==> src/rtl/instr_prefetch_queue.sv <==
// Instruction prefetch buffer: issues sequential word fetches and queues returned
// instructions with their PCs; a redirect flushes the queue and drops in-flight data.
module instr_prefetch_queue #(
  parameter int unsigned DEPTH    = 4,
  parameter logic [31:0] RESET_PC = 32'h0000_0000
) (
  input  logic        clk,
  input  logic        rst,
  input  logic        redirect_valid,
  input  logic [31:0] redirect_pc,
  input  logic        stall,
  output logic        instr_valid,
  output logic [31:0] instr,
  output logic [31:0] instr_pc,
  output logic        mem_req,
  output logic [31:0] mem_addr,
  input  logic        mem_gnt,
  input  logic        mem_rvalid,
  input  logic [31:0] mem_rdata
);
  localparam int unsigned PtrW = (DEPTH > 1) ? $clog2(DEPTH) : 1;
  localparam int unsigned CntW = PtrW + 1;

  typedef logic [CntW-1:0] cnt_t;
  typedef logic [PtrW-1:0] ptr_t;

  logic [31:0] fetchPcQ, fetchPcD;
  logic [31:0] respPcQ, respPcD;
  ptr_t        rdPtrQ, rdPtrD;
  ptr_t        wrPtrQ, wrPtrD;
  cnt_t        countQ, countD;
  cnt_t        outstandingQ, outstandingD;
  cnt_t        discardQ, discardD;
  logic [31:0] qInstr [DEPTH];
  logic [31:0] qPc    [DEPTH];

  logic        grant;
  logic        respOk;
  logic        push;
  logic        pop;
  logic [CntW:0] inFlight;
  logic [31:0] redirAligned;
  logic        unusedRedirLow;

  assign unusedRedirLow = ^redirect_pc[1:0];
  assign redirAligned   = {redirect_pc[31:2], 2'b00};

  // Queued plus outstanding is capped at DEPTH, so a push never meets a full queue.
  assign inFlight = {1'b0, countQ} + {1'b0, outstandingQ};
  assign mem_req  = !rst && !redirect_valid && (inFlight < (CntW + 1)'(DEPTH));
  assign mem_addr = fetchPcQ;

  assign instr_valid = (countQ != '0);
  assign instr       = instr_valid ? qInstr[rdPtrQ] : '0;
  assign instr_pc    = instr_valid ? qPc[rdPtrQ] : '0;

  // A response with nothing outstanding is a protocol error and is ignored.
  assign grant  = mem_req && mem_gnt;
  assign respOk = mem_rvalid && (outstandingQ != '0);
  assign push   = respOk && (discardQ == '0) && !redirect_valid;
  assign pop    = instr_valid && !stall && !redirect_valid;

  always_comb begin
    fetchPcD     = fetchPcQ;
    respPcD      = respPcQ;
    rdPtrD       = rdPtrQ;
    wrPtrD       = wrPtrQ;
    countD       = countQ;
    outstandingD = outstandingQ - cnt_t'(respOk);
    discardD     = discardQ;
    if (redirect_valid) begin
      fetchPcD = redirAligned;
      respPcD  = redirAligned;
      rdPtrD   = '0;
      wrPtrD   = '0;
      countD   = '0;
      // Everything still unanswered after this edge was issued before the redirect.
      discardD = outstandingQ - cnt_t'(respOk);
    end else begin
      if (grant) begin
        fetchPcD     = fetchPcQ + 32'd4;
        outstandingD = outstandingQ + cnt_t'(1'b1) - cnt_t'(respOk);
      end
      if (respOk && (discardQ != '0)) begin
        discardD = discardQ - cnt_t'(1'b1);
      end
      if (push) begin
        wrPtrD  = wrPtrQ + ptr_t'(1);
        respPcD = respPcQ + 32'd4;
      end
      if (pop) begin
        rdPtrD = rdPtrQ + ptr_t'(1);
      end
      countD = countQ + cnt_t'(push) - cnt_t'(pop);
    end
  end

  always_ff @(posedge clk or posedge rst) begin
    if (rst) begin
      fetchPcQ     <= RESET_PC;
      respPcQ      <= RESET_PC;
      rdPtrQ       <= '0;
      wrPtrQ       <= '0;
      countQ       <= '0;
      outstandingQ <= '0;
      discardQ     <= '0;
    end else begin
      fetchPcQ     <= fetchPcD;
      respPcQ      <= respPcD;
      rdPtrQ       <= rdPtrD;
      wrPtrQ       <= wrPtrD;
      countQ       <= countD;
      outstandingQ <= outstandingD;
      discardQ     <= discardD;
    end
  end

  // Storage needs no reset: outputs are gated by the count.
  always_ff @(posedge clk) begin
    if (push) begin
      qInstr[wrPtrQ] <= mem_rdata;
      qPc[wrPtrQ]    <= respPcQ;
    end
  end

endmodule

==> config.mk <==
export PLATFORM = asap7
export DESIGN_NAME = instr_prefetch_queue
export DESIGN_NICKNAME = d
export VERILOG_FILES = /design/src/rtl/instr_prefetch_queue.sv
export SDC_FILE = /design/constraint.sdc
export NUM_CORES = 1
export LEC_CHECK = 0
export BUFFER_PORTS_ARGS = -buffer_cell BUFx2_ASAP7_75t_R
export CAP_MARGIN = 20
export CELL_PAD_IN_SITES_DETAIL_PLACEMENT = 1
export CELL_PAD_IN_SITES_GLOBAL_PLACEMENT = 1
export CORE_MARGIN = 3
export CORE_UTILIZATION = 35
export CORNER = BC
export DETAILED_ROUTE_END_ITERATION = 10
export PLACE_DENSITY = 0.66
export SLEW_MARGIN = 25
export SYNTH_ARGS = -nofsm -noshare
export SYNTH_HDL_FRONTEND = slang
export SYNTH_SLANG_ARGS = --single-unit
==> constraint.sdc <==
# times in ps, capacitances in fF
create_clock -name clk -period 700 [get_ports clk]
set_input_delay 35 -clock clk [delete_from_list [all_inputs] [get_ports clk]]
set_output_delay 35 -clock clk [all_outputs]
set_load 1 [all_outputs]
==> results.yml, run 1 <==
setup_path:
  worstRegToRegCells: 5
  r2r_end: "qPc[2][19]$_DFFE_PP_"
  cp_max_fo: 57
  path_cells: "AND3x1, OR5x1, OR3x2, NAND2x1, OA21x2"
  critPathTopFamily: "simple AND/OR/NAND/NOR gates"
  path_class: "register to register"
  critPathCaptureType: "register"
  required_ps: 757
  r2r-start: "outstandingQ[1]$_DFF_PP0_"
  worst-r2r-setup-slack_ps: 333
  cp-start-kind: "register"
  critical-path-slowest-cell: "OR3x2"
  cp_num_buf_inv: 0
  critPathMaxStageDelay_ps: 107
  critPathArrivalTime_ps: 424
synth:
  synth.cell_area_um2: 234.1
  async_flop_share_pct: 22.74
  yosysWarnings: 1
  ys_seq_elements: 321
  ys_seq_area_share_pct: 42.72
  syn_avg_cell_area_um2: 0.1278
  synth_cell_types: 39
  syn_inst: 1831
  synth_ff_type: "DFFHQNx1"
sta:
  tightest_slew_ps: 243.5
  setup_viol: 0
  clock_skew_ps: 8.631
  finalHoldViolCount: 0
  slew_headroom_pct: 23.90
  setup_tns_ps: 0
  finalCritPeriodShare_pct: 52.48
  post-route-min-period_ps: 367.4
  rsz0062_at_grt: "false"
  clock.fmax_ghz: 2.722
  slew_violations: 0
floorplanning:
  dieArea_mm2: 0.001015
  start_util_pct: 35.73
  die_y_um: 31.86
  ios: 168
  die_w_um: 31.86
  rows: 94
  coreArea_um2: 655.1
detailed_routing:
  vias: 17130
  antenna_left: 0
  routed_via_density: 7.315
  drc_errors: 0
  post_drt_wl_per_cell_um: 2.641
  drt-pass1-iter-count: 4
  drt_iter0_markers: 324
  routed_wl_mm: 6.186
placed_design:
  io_buffers: 161
  dp_hpwl_mm: 4.008
  dp.cells: 2171
  gp_congestion: 0.5429
cts:
  cts_made_buffers: 20
  insertion_delay_ps: 72
  root_buffer: "BUFx8"
  cts_max_level: 1
  cts_sinks: 321
  cts_tree: "done"
  cts_hold_buffers: 133
  max-clock-path-buffers: 3
  path_clk_slew_ps: 15
  cts_resized: 0
  cts_setup_buffers: 0
outcome:
  status: "completed"
layout:
  mostFrequentLayoutCell: "BUFx2"
  nNetsFinal: 2165
  area_delta_synth_final_pct: 13.26
  final_cells: 2342
  drive_gt1_share_pct: 37.61
  layout_common_cells: "BUFx2 (297), NAND2x1 (252), DFFHQNx1 (248)"
  diodes: 0
global_routing:
  grt_pass1_wl_mm: 9.240
  grtUsageTotal_pct: 7.093
  grt_overflow_total: 0
  grt_max_degree: 111
  grt_pass1_vias: 16240
power_and_ir_drop:
  p_leak_nw: 164.3
  ir_worst_vdd_v: 0.003436
  cellPowerDensity_mw_per_mm2: 9990
job:
  drv_cap: 0
min_path:
  hold_path.class: "input pin to asynchronous set/reset pin"
[worst max path at each step]
stage,cells past startpoint,slack [ps],to,from
6_report,5,333,qPc[2][19]$_DFFE_PP_,outstandingQ[1]$_DFF_PP0_
5_1_grt,5,320,qPc[0][19]$_DFFE_PP_,outstandingQ[1]$_DFF_PP0_
4_1_cts,8,339,countQ[2]$_DFF_PP0_,outstandingQ[0]$_DFF_PP0_
3_5_place_dp,8,323,countQ[2]$_DFF_PP0_,redirect_valid
3_3_place_gp,5,324,qPc[2][21]$_DFFE_PP_,redirect_valid
2_1_floorplan,11,413,countQ[2]$_DFF_PP0_,outstandingQ[0]$_DFF_PP0_
[stage by stage]
stage	hold slack, ps	util, %	instance area, um^2	power, mW	worst slack (ps)
final	2.880	40.47	265.1	2.648	332.6
after global routing	0.2694	40.47	265.1	2.746	320.1
after CTS	0.08387	40.35	264.3	2.671	339.1
after detailed placement	36.59	37.67	246.8	2.105	322.7
after global placement	36.15	37.57	246.1	2.090	324.5
after floorplan	35.45	-	237.3	1.865	413.2
[state kept, by name (all words and copies together), names as in the netlist]
signal,cells
discardQ,3
mem_addr,30
qPc,120
rdPtrQ,2
wrPtrQ,2
outstandingQ,3
countQ,3
qInstr,128
respPcQ,30
[routing by layer]
metal	wire length, um	vias to the layer above	global-route usage, %
M1	-	6582	-
M2	2501	9742	16.04
M3	2966	681	14.61
M4	535	127	2.319
M5	183	0	1.366
M6	0	0	0
M7	0	-	0
[power breakdown]
group	total (mW)	internal, mW	switching (mW)
logic	1.02	0.576	0.448
clock network	0.560	0.301	0.258
registers	1.07	0.934	0.131
total	2.65	1.81	0.837
[area by class of cell]
| type | count | area, um^2 |
|---|---|---|
| clock buffers | 29 | 7.552 |
| clock inverters | 5 | 0.3062 |
| fillers | 4024 | 390.0 |
| inverters | 203 | 8.908 |
| multi-input cells | 1158 | 113.9 |
| flip-flops and latches | 321 | 99.99 |
| well taps | 236 | 6.882 |
| tie cells | 77 | 3.368 |
| repair buffers | 313 | 24.17 |
[synthesized netlist by cell type (2+ instances only)]
| master | instances | share of area [%] |
|---|---|---|
| AOI21x1 | 7 | 0.35 |
| XNOR2x2 | 10 | 0.69 |
| AND2x2 | 90 | 3.4 |
| OAI21x1 | 16 | 0.80 |
| AND3x1 | 21 | 0.78 |
| AO211x2 | 2 | 0.20 |
| AO22x1 | 9 | 0.50 |
| BUFx6f | 3 | 0.19 |
| AO21x1 | 199 | 7.4 |
| DFFASRHQNx1 | 73 | 12 |
| OA211x2 | 129 | 6.4 |
| OR4x1 | 18 | 0.78 |
| OR5x1 | 7 | 0.35 |
| OR2x2 | 12 | 0.45 |
| INVx1 | 203 | 3.8 |
| BUFx2 | 123 | 3.8 |
| NOR2x1 | 86 | 3.2 |
| AND4x1 | 13 | 0.57 |
| OR3x1 | 41 | 1.5 |
| OA21x2 | 183 | 8.0 |
| AO32x1 | 27 | 1.3 |
| XOR2x2 | 4 | 0.27 |
| AO221x1 | 9 | 0.56 |
| DFFHQNx1 | 248 | 31 |
| NOR3x1 | 3 | 0.21 |
| AND5x1 | 7 | 0.35 |
| BUFx3 | 20 | 0.75 |
| NAND2x1 | 252 | 9.4 |
| OA31x2 | 4 | 0.37 |
| AO31x2 | 3 | 0.30 |
[worst reg2reg max path: cells and delay by family (launching register included)]
kind             cells  stage delay [ps]
flip-flops           1               67
AND/OR/NAND/NOR      4              267
AO/OA/AOI/OAI        1               19
[cells by family (layout without fill, tap and decap cells)]
logic type,count (synthesis),after routing,synth area share (%)
AOI/OAI and AO/OA,592,592,26.50
xor gates and xnor gates,14,14,0.9593
adders and majority gates,1,1,0.08721
buffers and inverters,350,550,8.608
DFF,321,321,42.72
other,2,77,0.03737
and+or+nand+nor,551,551,21.09
No activity file was read; power rests on OpenSTA's default activity.
==> inputs of run 2 (changes only) <==
PLACE_DENSITY = 0.68   (was 0.66)
clock period = 325 ps   (was 700 ps; I/O delays follow)
==> results.yml, run 2 (synthesis gave the netlist of run 1 again) <==
outcome:
  status: "completed"
detailed_routing:
  vias: 18020
  post_drt_wl_per_cell_um: 2.510
  drc_errors: 0
  routed_wl_mm: 6.319
  drt-pass1-iter-count: 4
  routed_via_density: 7.157
  drt_iter0_markers: 363
  drt-m2-wl_mm: 2.573
  antenna_left: 0
  m3WireLength_mm: 3.023
  dr_wl_m4_um: 544
sta:
  clock.fmax_ghz: 3.255
  finalCritPeriodShare_pct: 94.54
  finalHoldViolCount: 0
  setup_viol: 0
  tightest_slew_ps: 154.8
  rsz0062_at_grt: "false"
  slew_violations: 0
  post-route-min-period_ps: 307.2
  setup_tns_ps: 0
  slew_headroom_pct: 51.63
  hold_ws_ps: 1.448
  clock_skew_ps: 8.781
setup_path:
  r2r_end: "qInstr[0][11]$_DFFE_PP_"
  critPathTopFamily: "buffers and inverters"
  cp-start-kind: "register"
  path_class: "register to output port"
  required_ps: 309
  critPathArrivalTime_ps: 291
  cp_num_buf_inv: 4
  critPathMostFrequentCell: "BUFx3"
  critPathMaxStageDelay_ps: 44
  path_cells: "BUFx3, INVx1, BUFx3, OA211x2, OA21x2, BUFx2"
  critical-path-slowest-cell: "OA211x2"
  critPathCaptureType: "output port"
  cp_max_fo: 32
  r2r-start: "outstandingQ[1]$_DFF_PP0_"
  critPathLaunch: "rdPtrQ[1]$_DFFE_PP0P_"
  worst-r2r-setup-slack_ps: 42
  worstRegToRegCells: 8
layout:
  mostFrequentLayoutCell: "BUFx2"
  layout_common_cells: "BUFx2 (447), DFFHQNx1 (248), NAND2x1 (227)"
  largest_reg_flops: 128
  regMostFlops: "qInstr"
  area_delta_synth_final_pct: 19.84
  drive_gt1_share_pct: 43.60
  largestRegisters: "qInstr: 128 flops, qPc: 120 flops"
  nNetsFinal: 2341
  diodes: 0
power_and_ir_drop:
  ir_worst_vdd_v: 0.006272
  p_leak_nw: 178.9
  cellPowerDensity_mw_per_mm2: 20830
floorplanning:
  dieArea_mm2: 0.001015
  coreArea_um2: 655.1
  start_util_pct: 35.73
  rows: 94
  ios: 168
  die_y_um: 31.86
  die_w_um: 31.86
cts:
  cts_tree: "done"
  path_clk_slew_ps: 22
  insertion_delay_ps: 70
  cts_max_level: 1
  cts_sinks: 321
  root_buffer: "BUFx8"
  cts_made_buffers: 19
  max-clock-path-buffers: 3
min_path:
  hold_end: "mem_addr[30]$_DFFE_PP0P_"
  hold_path.class: "input pin to register"
  holdPathStages: 5
  hold_path.startpoint: "redirect_pc[30]"
placed_design:
  io_buffers: 161
  dp_hpwl_mm: 4.147
  gp_congestion: 0.5475
global_routing:
  grtUsageTotal_pct: 7.208
  grt_max_degree: 139
  grt_pass1_wl_mm: 9.487
  grt_pass1_vias: 17090
  grt_overflow_total: 0
job:
  drv_cap: 0
run 2: cell type report:
class / count / area [um^2]
Fill cell: 4181 / 374.6
Multi-Input combinational cell: 1158 / 115.4
Sequential cell: 321 / 99.99
Timing Repair Buffer: 490 / 38.29
Inverter: 203 / 8.908
Clock buffer: 29 / 7.363
Tap cell: 236 / 6.882
Tie cell: 77 / 3.368
Clock inverter: 4 / 0.3208
run 2: per-stage QoR:
stage	util, %	setup slack [ps]	cell area, um^2	total power [mW]	std cells
2_1_floorplan	-	38.19	237.3	4.018	1906
3_5_place_dp	38.09	54.96	249.5	4.524	2198
4_1_cts	42.36	15.69	277.5	5.802	2509
6_report	42.82	17.75	280.5	5.844	2518
3_3_place_gp	38.09	56.00	249.5	4.502	2198
5_1_grt	42.82	2.725	280.5	6.049	2518
run 2: worst max-delay path by stage:
stage / depth (start not counted) / endpoint
after floorplan: 11 / countQ[2]$_DFF_PP0_
after global placement: 8 / countQ[2]$_DFF_PP0_
after detailed placement: 8 / countQ[2]$_DFF_PP0_
after CTS: 6 / instr_pc[10]
after global routing: 6 / instr_pc[6]
final: 6 / instr_pc[8]
run 2: routing by layer:
layer  track usage (%)  part of all wire (%)  vias to the layer above
M1                   -                     -                     6934
M2               16.82                    41                    10170
M3               14.71                    48                      797
M4               2.058                   8.6                      124
M5               1.284                   2.8                        0
M6                   0                     0                        0
M7                   0                     0                        -
run 2: what timing repair did:
action                                  4_1_cts  5_1_grt
endpoints found under the setup margin        0       13
setup buffers                                 0        3
endpoints found under the hold margin       216        3
hold buffers                                278        3
gates resized for setup                       0       25
run 2: power by group:
group / total [mW] / internal [mW] / switching (mW)
Combinational: 2.36 / 1.33 / 1.03
Sequential: 2.30 / 2.01 / 0.289
Clock: 1.18 / 0.635 / 0.547
Total: 5.84 / 3.98 / 1.87
run 2: tightest hold or removal path, delay by kind of cell:
kind            cells  cell delay [ps]
compound gates      1               16
buf+inv             3               37
simple gates        1               16
==> inputs of run 3 (changes only) <==
clock period = 267 ps   (was 325 ps; I/O delays follow)
==> results.yml, run 3 (synthesis gave the netlist of run 1 again) <==
floorplanning:
  dieArea_mm2: 0.001015
  die_y_um: 31.86
  start_util_pct: 35.73
  ios: 168
  die_w_um: 31.86
  coreArea_um2: 655.1
  rows: 94
layout:
  diodes: 0
  layout_common_cells: "BUFx2 (460), NAND2x1 (250), DFFHQNx1 (248)"
  nNetsFinal: 2394
  mostFrequentLayoutCell: "BUFx2"
  drive_gt1_share_pct: 43.96
  regMostFlops: "qInstr"
  final_cells: 2572
  largest_reg_flops: 128
  area_delta_synth_final_pct: 21.30
  largestRegisters: "qInstr: 128 flops, qPc: 120 flops"
detailed_routing:
  m3WireLength_mm: 3.245
  routed_via_density: 7.168
  drt_iter0_markers: 367
  routed_wl_mm: 6.491
  dr_wl_m4_um: 589
  drt-pass1-iter-count: 4
  post_drt_wl_per_cell_um: 2.524
  drt-m2-wl_mm: 2.501
  vias: 18440
  drc_errors: 0
  antenna_left: 0
  dr.max_layer_used: "M5"
setup_path:
  required_ps: 254
  critical-path-slowest-cell: "DFFASRHQNx1"
  cp_num_buf_inv: 3
  cp_max_fo: 42
  r2r_end: "qInstr[0][26]$_DFFE_PP_"
  worst-r2r-setup-slack_ps: 5
  critPathLaunch: "rdPtrQ[0]$_DFFE_PP0P_"
  r2r-start: "outstandingQ[1]$_DFF_PP0_"
  path_cells: "BUFx10, BUFx12f, NAND2x1, OA211x2, OA21x2, BUFx2"
  worstRegToRegCells: 8
  cp-start-kind: "register"
  critPathTopFamily: "buffers and inverters"
  critPathMaxStageDelay_ps: 43
  path_class: "register to output port"
  critPathCaptureType: "output port"
  critPathArrivalTime_ps: 249
sta:
  slew_violations: 0
  tightest_slew_ps: 139.1
  clock_skew_ps: 7.774
  slew_headroom_pct: 56.53
  finalCritPeriodShare_pct: 98.32
  worst_slack_ps: 4.480
  finalHoldViolCount: 0
  hold_ws_ps: 4.419
  post-route-min-period_ps: 262.5
  rsz0062_at_grt: "true"
  setup_viol: 0
  clock.fmax_ghz: 3.809
  setup_tns_ps: 0
cts:
  cts_tree: "done"
  root_buffer: "BUFx8"
  path_clk_slew_ps: 14
  insertion_delay_ps: 72
  cts_made_buffers: 19
  cts_max_level: 1
  max-clock-path-buffers: 3
  cts_sinks: 321
power_and_ir_drop:
  switching_share_pct: 32.48
  pwr-share-clk_pct: 20.1
  power_mw: 7.103
  pwr-share-seq_pct: 38.6
  comb_power_share_pct: 41.3
  p_int_mw: 4.795
  p_leak_nw: 181.3
  switchingPower_mw: 2.307
  ir_worst_vdd_v: 0.01014
  cellPowerDensity_mw_per_mm2: 25020
min_path:
  hold_end: "discardQ[2]$_DFFE_PP0P_"
  holdPathStages: 5
  hold_path.startpoint: "redirect_valid"
  hold_path.class: "input pin to register"
placed_design:
  dp.cells: 2234
  io_buffers: 161
  dp_hpwl_mm: 4.354
  gp_congestion: 0.5501
  place_worst_setup_slack_ps: 15.27
outcome:
  status: "completed"
global_routing:
  grtUsageTotal_pct: 7.397
  grt_pass1_wl_mm: 9.682
  grt_pass1_vias: 17340
  grt_overflow_total: 0
  grt_max_degree: 64
job:
  drv_cap: 0
-- run 3: cell types whose count changed in the layout (fill, tap and decap cells not counted), moves of 2 or more --
| cell | before | now |
|---|---|---|
| INVx3 | 3 | 0 |
| INVx5 | 1 | 5 |
| BUFx3 | 32 | 60 |
| INVx4 | 0 | 3 |
| BUFx10 | 0 | 3 |
| BUFx6f | 12 | 15 |
| BUFx12f | 0 | 2 |
| NAND2x1 | 227 | 250 |
| BUFx24 | 4 | 0 |
| BUFx2 | 447 | 460 |
| NAND2x2 | 25 | 2 |
-- run 3: metrics by stage --
stage          util, %  cell area [um^2]
4_1_cts          43.13             282.6
2_1_floorplan        -             237.5
6_report         43.34             283.9
5_1_grt          43.34             283.9
3_5_place_dp     38.57             252.7
3_3_place_gp     38.57             252.7
-- run 3: tightest hold or removal path: stages --
cell and delay (ps):
BUFx2 11, BUFx2 18, BUFx2 18, BUFx3 18, OAI21x1 7
-- run 3: area by class of cell --
class / instances / area [um^2]
clock inverter: 10 / 1.268
timing repair buffer: 543 / 42.89
fill: 4191 / 371.2
multi-input combinational: 1158 / 114.1
inverter: 203 / 8.908
tap: 236 / 6.882
sequential: 321 / 99.99
clock buffer: 24 / 6.488
tie: 77 / 3.368
-- run 3: how the worst max path moves through the flow --
stage,to,cells after the start
final,instr[15],6
after floorplan,countQ[2]$_DFF_PP0_,11
after global routing,instr[13],6
after global placement,qPc[2][3]$_DFFE_PP_,7
after detailed placement,qInstr[0][17]$_DFFE_PP_,7
after CTS,instr_pc[28],6
-- run 3: power by group through the flow --
stage | sequential [mW] | clock, mW | combinational (mW)
floorplan | 2.78 | 0 | 2.12
global placement | 2.80 | 0 | 2.71
detailed placement | 2.81 | 0 | 2.74
CTS | 2.75 | 1.43 | 2.91
global route | 2.77 | 1.49 | 3.09
finish | 2.74 | 1.42 | 2.94
-- run 3: per-layer routing --
metal	GRT usage, %	vias up
M7	0	-
M5	1.128	0
M3	15.80	885
M2	16.54	10390
M1	-	7041
M4	2.164	123
M6	0	0
-- run 3: repair_timing --
item                                    4_1_cts  5_1_grt
resized for setup                             7       23
cloned                                        0        1
setup buffers                                 2        3
endpoints found under the hold margin       233        0
hold buffers                                298        0
endpoints found under the setup margin       62       74
pin swaps                                     0        1
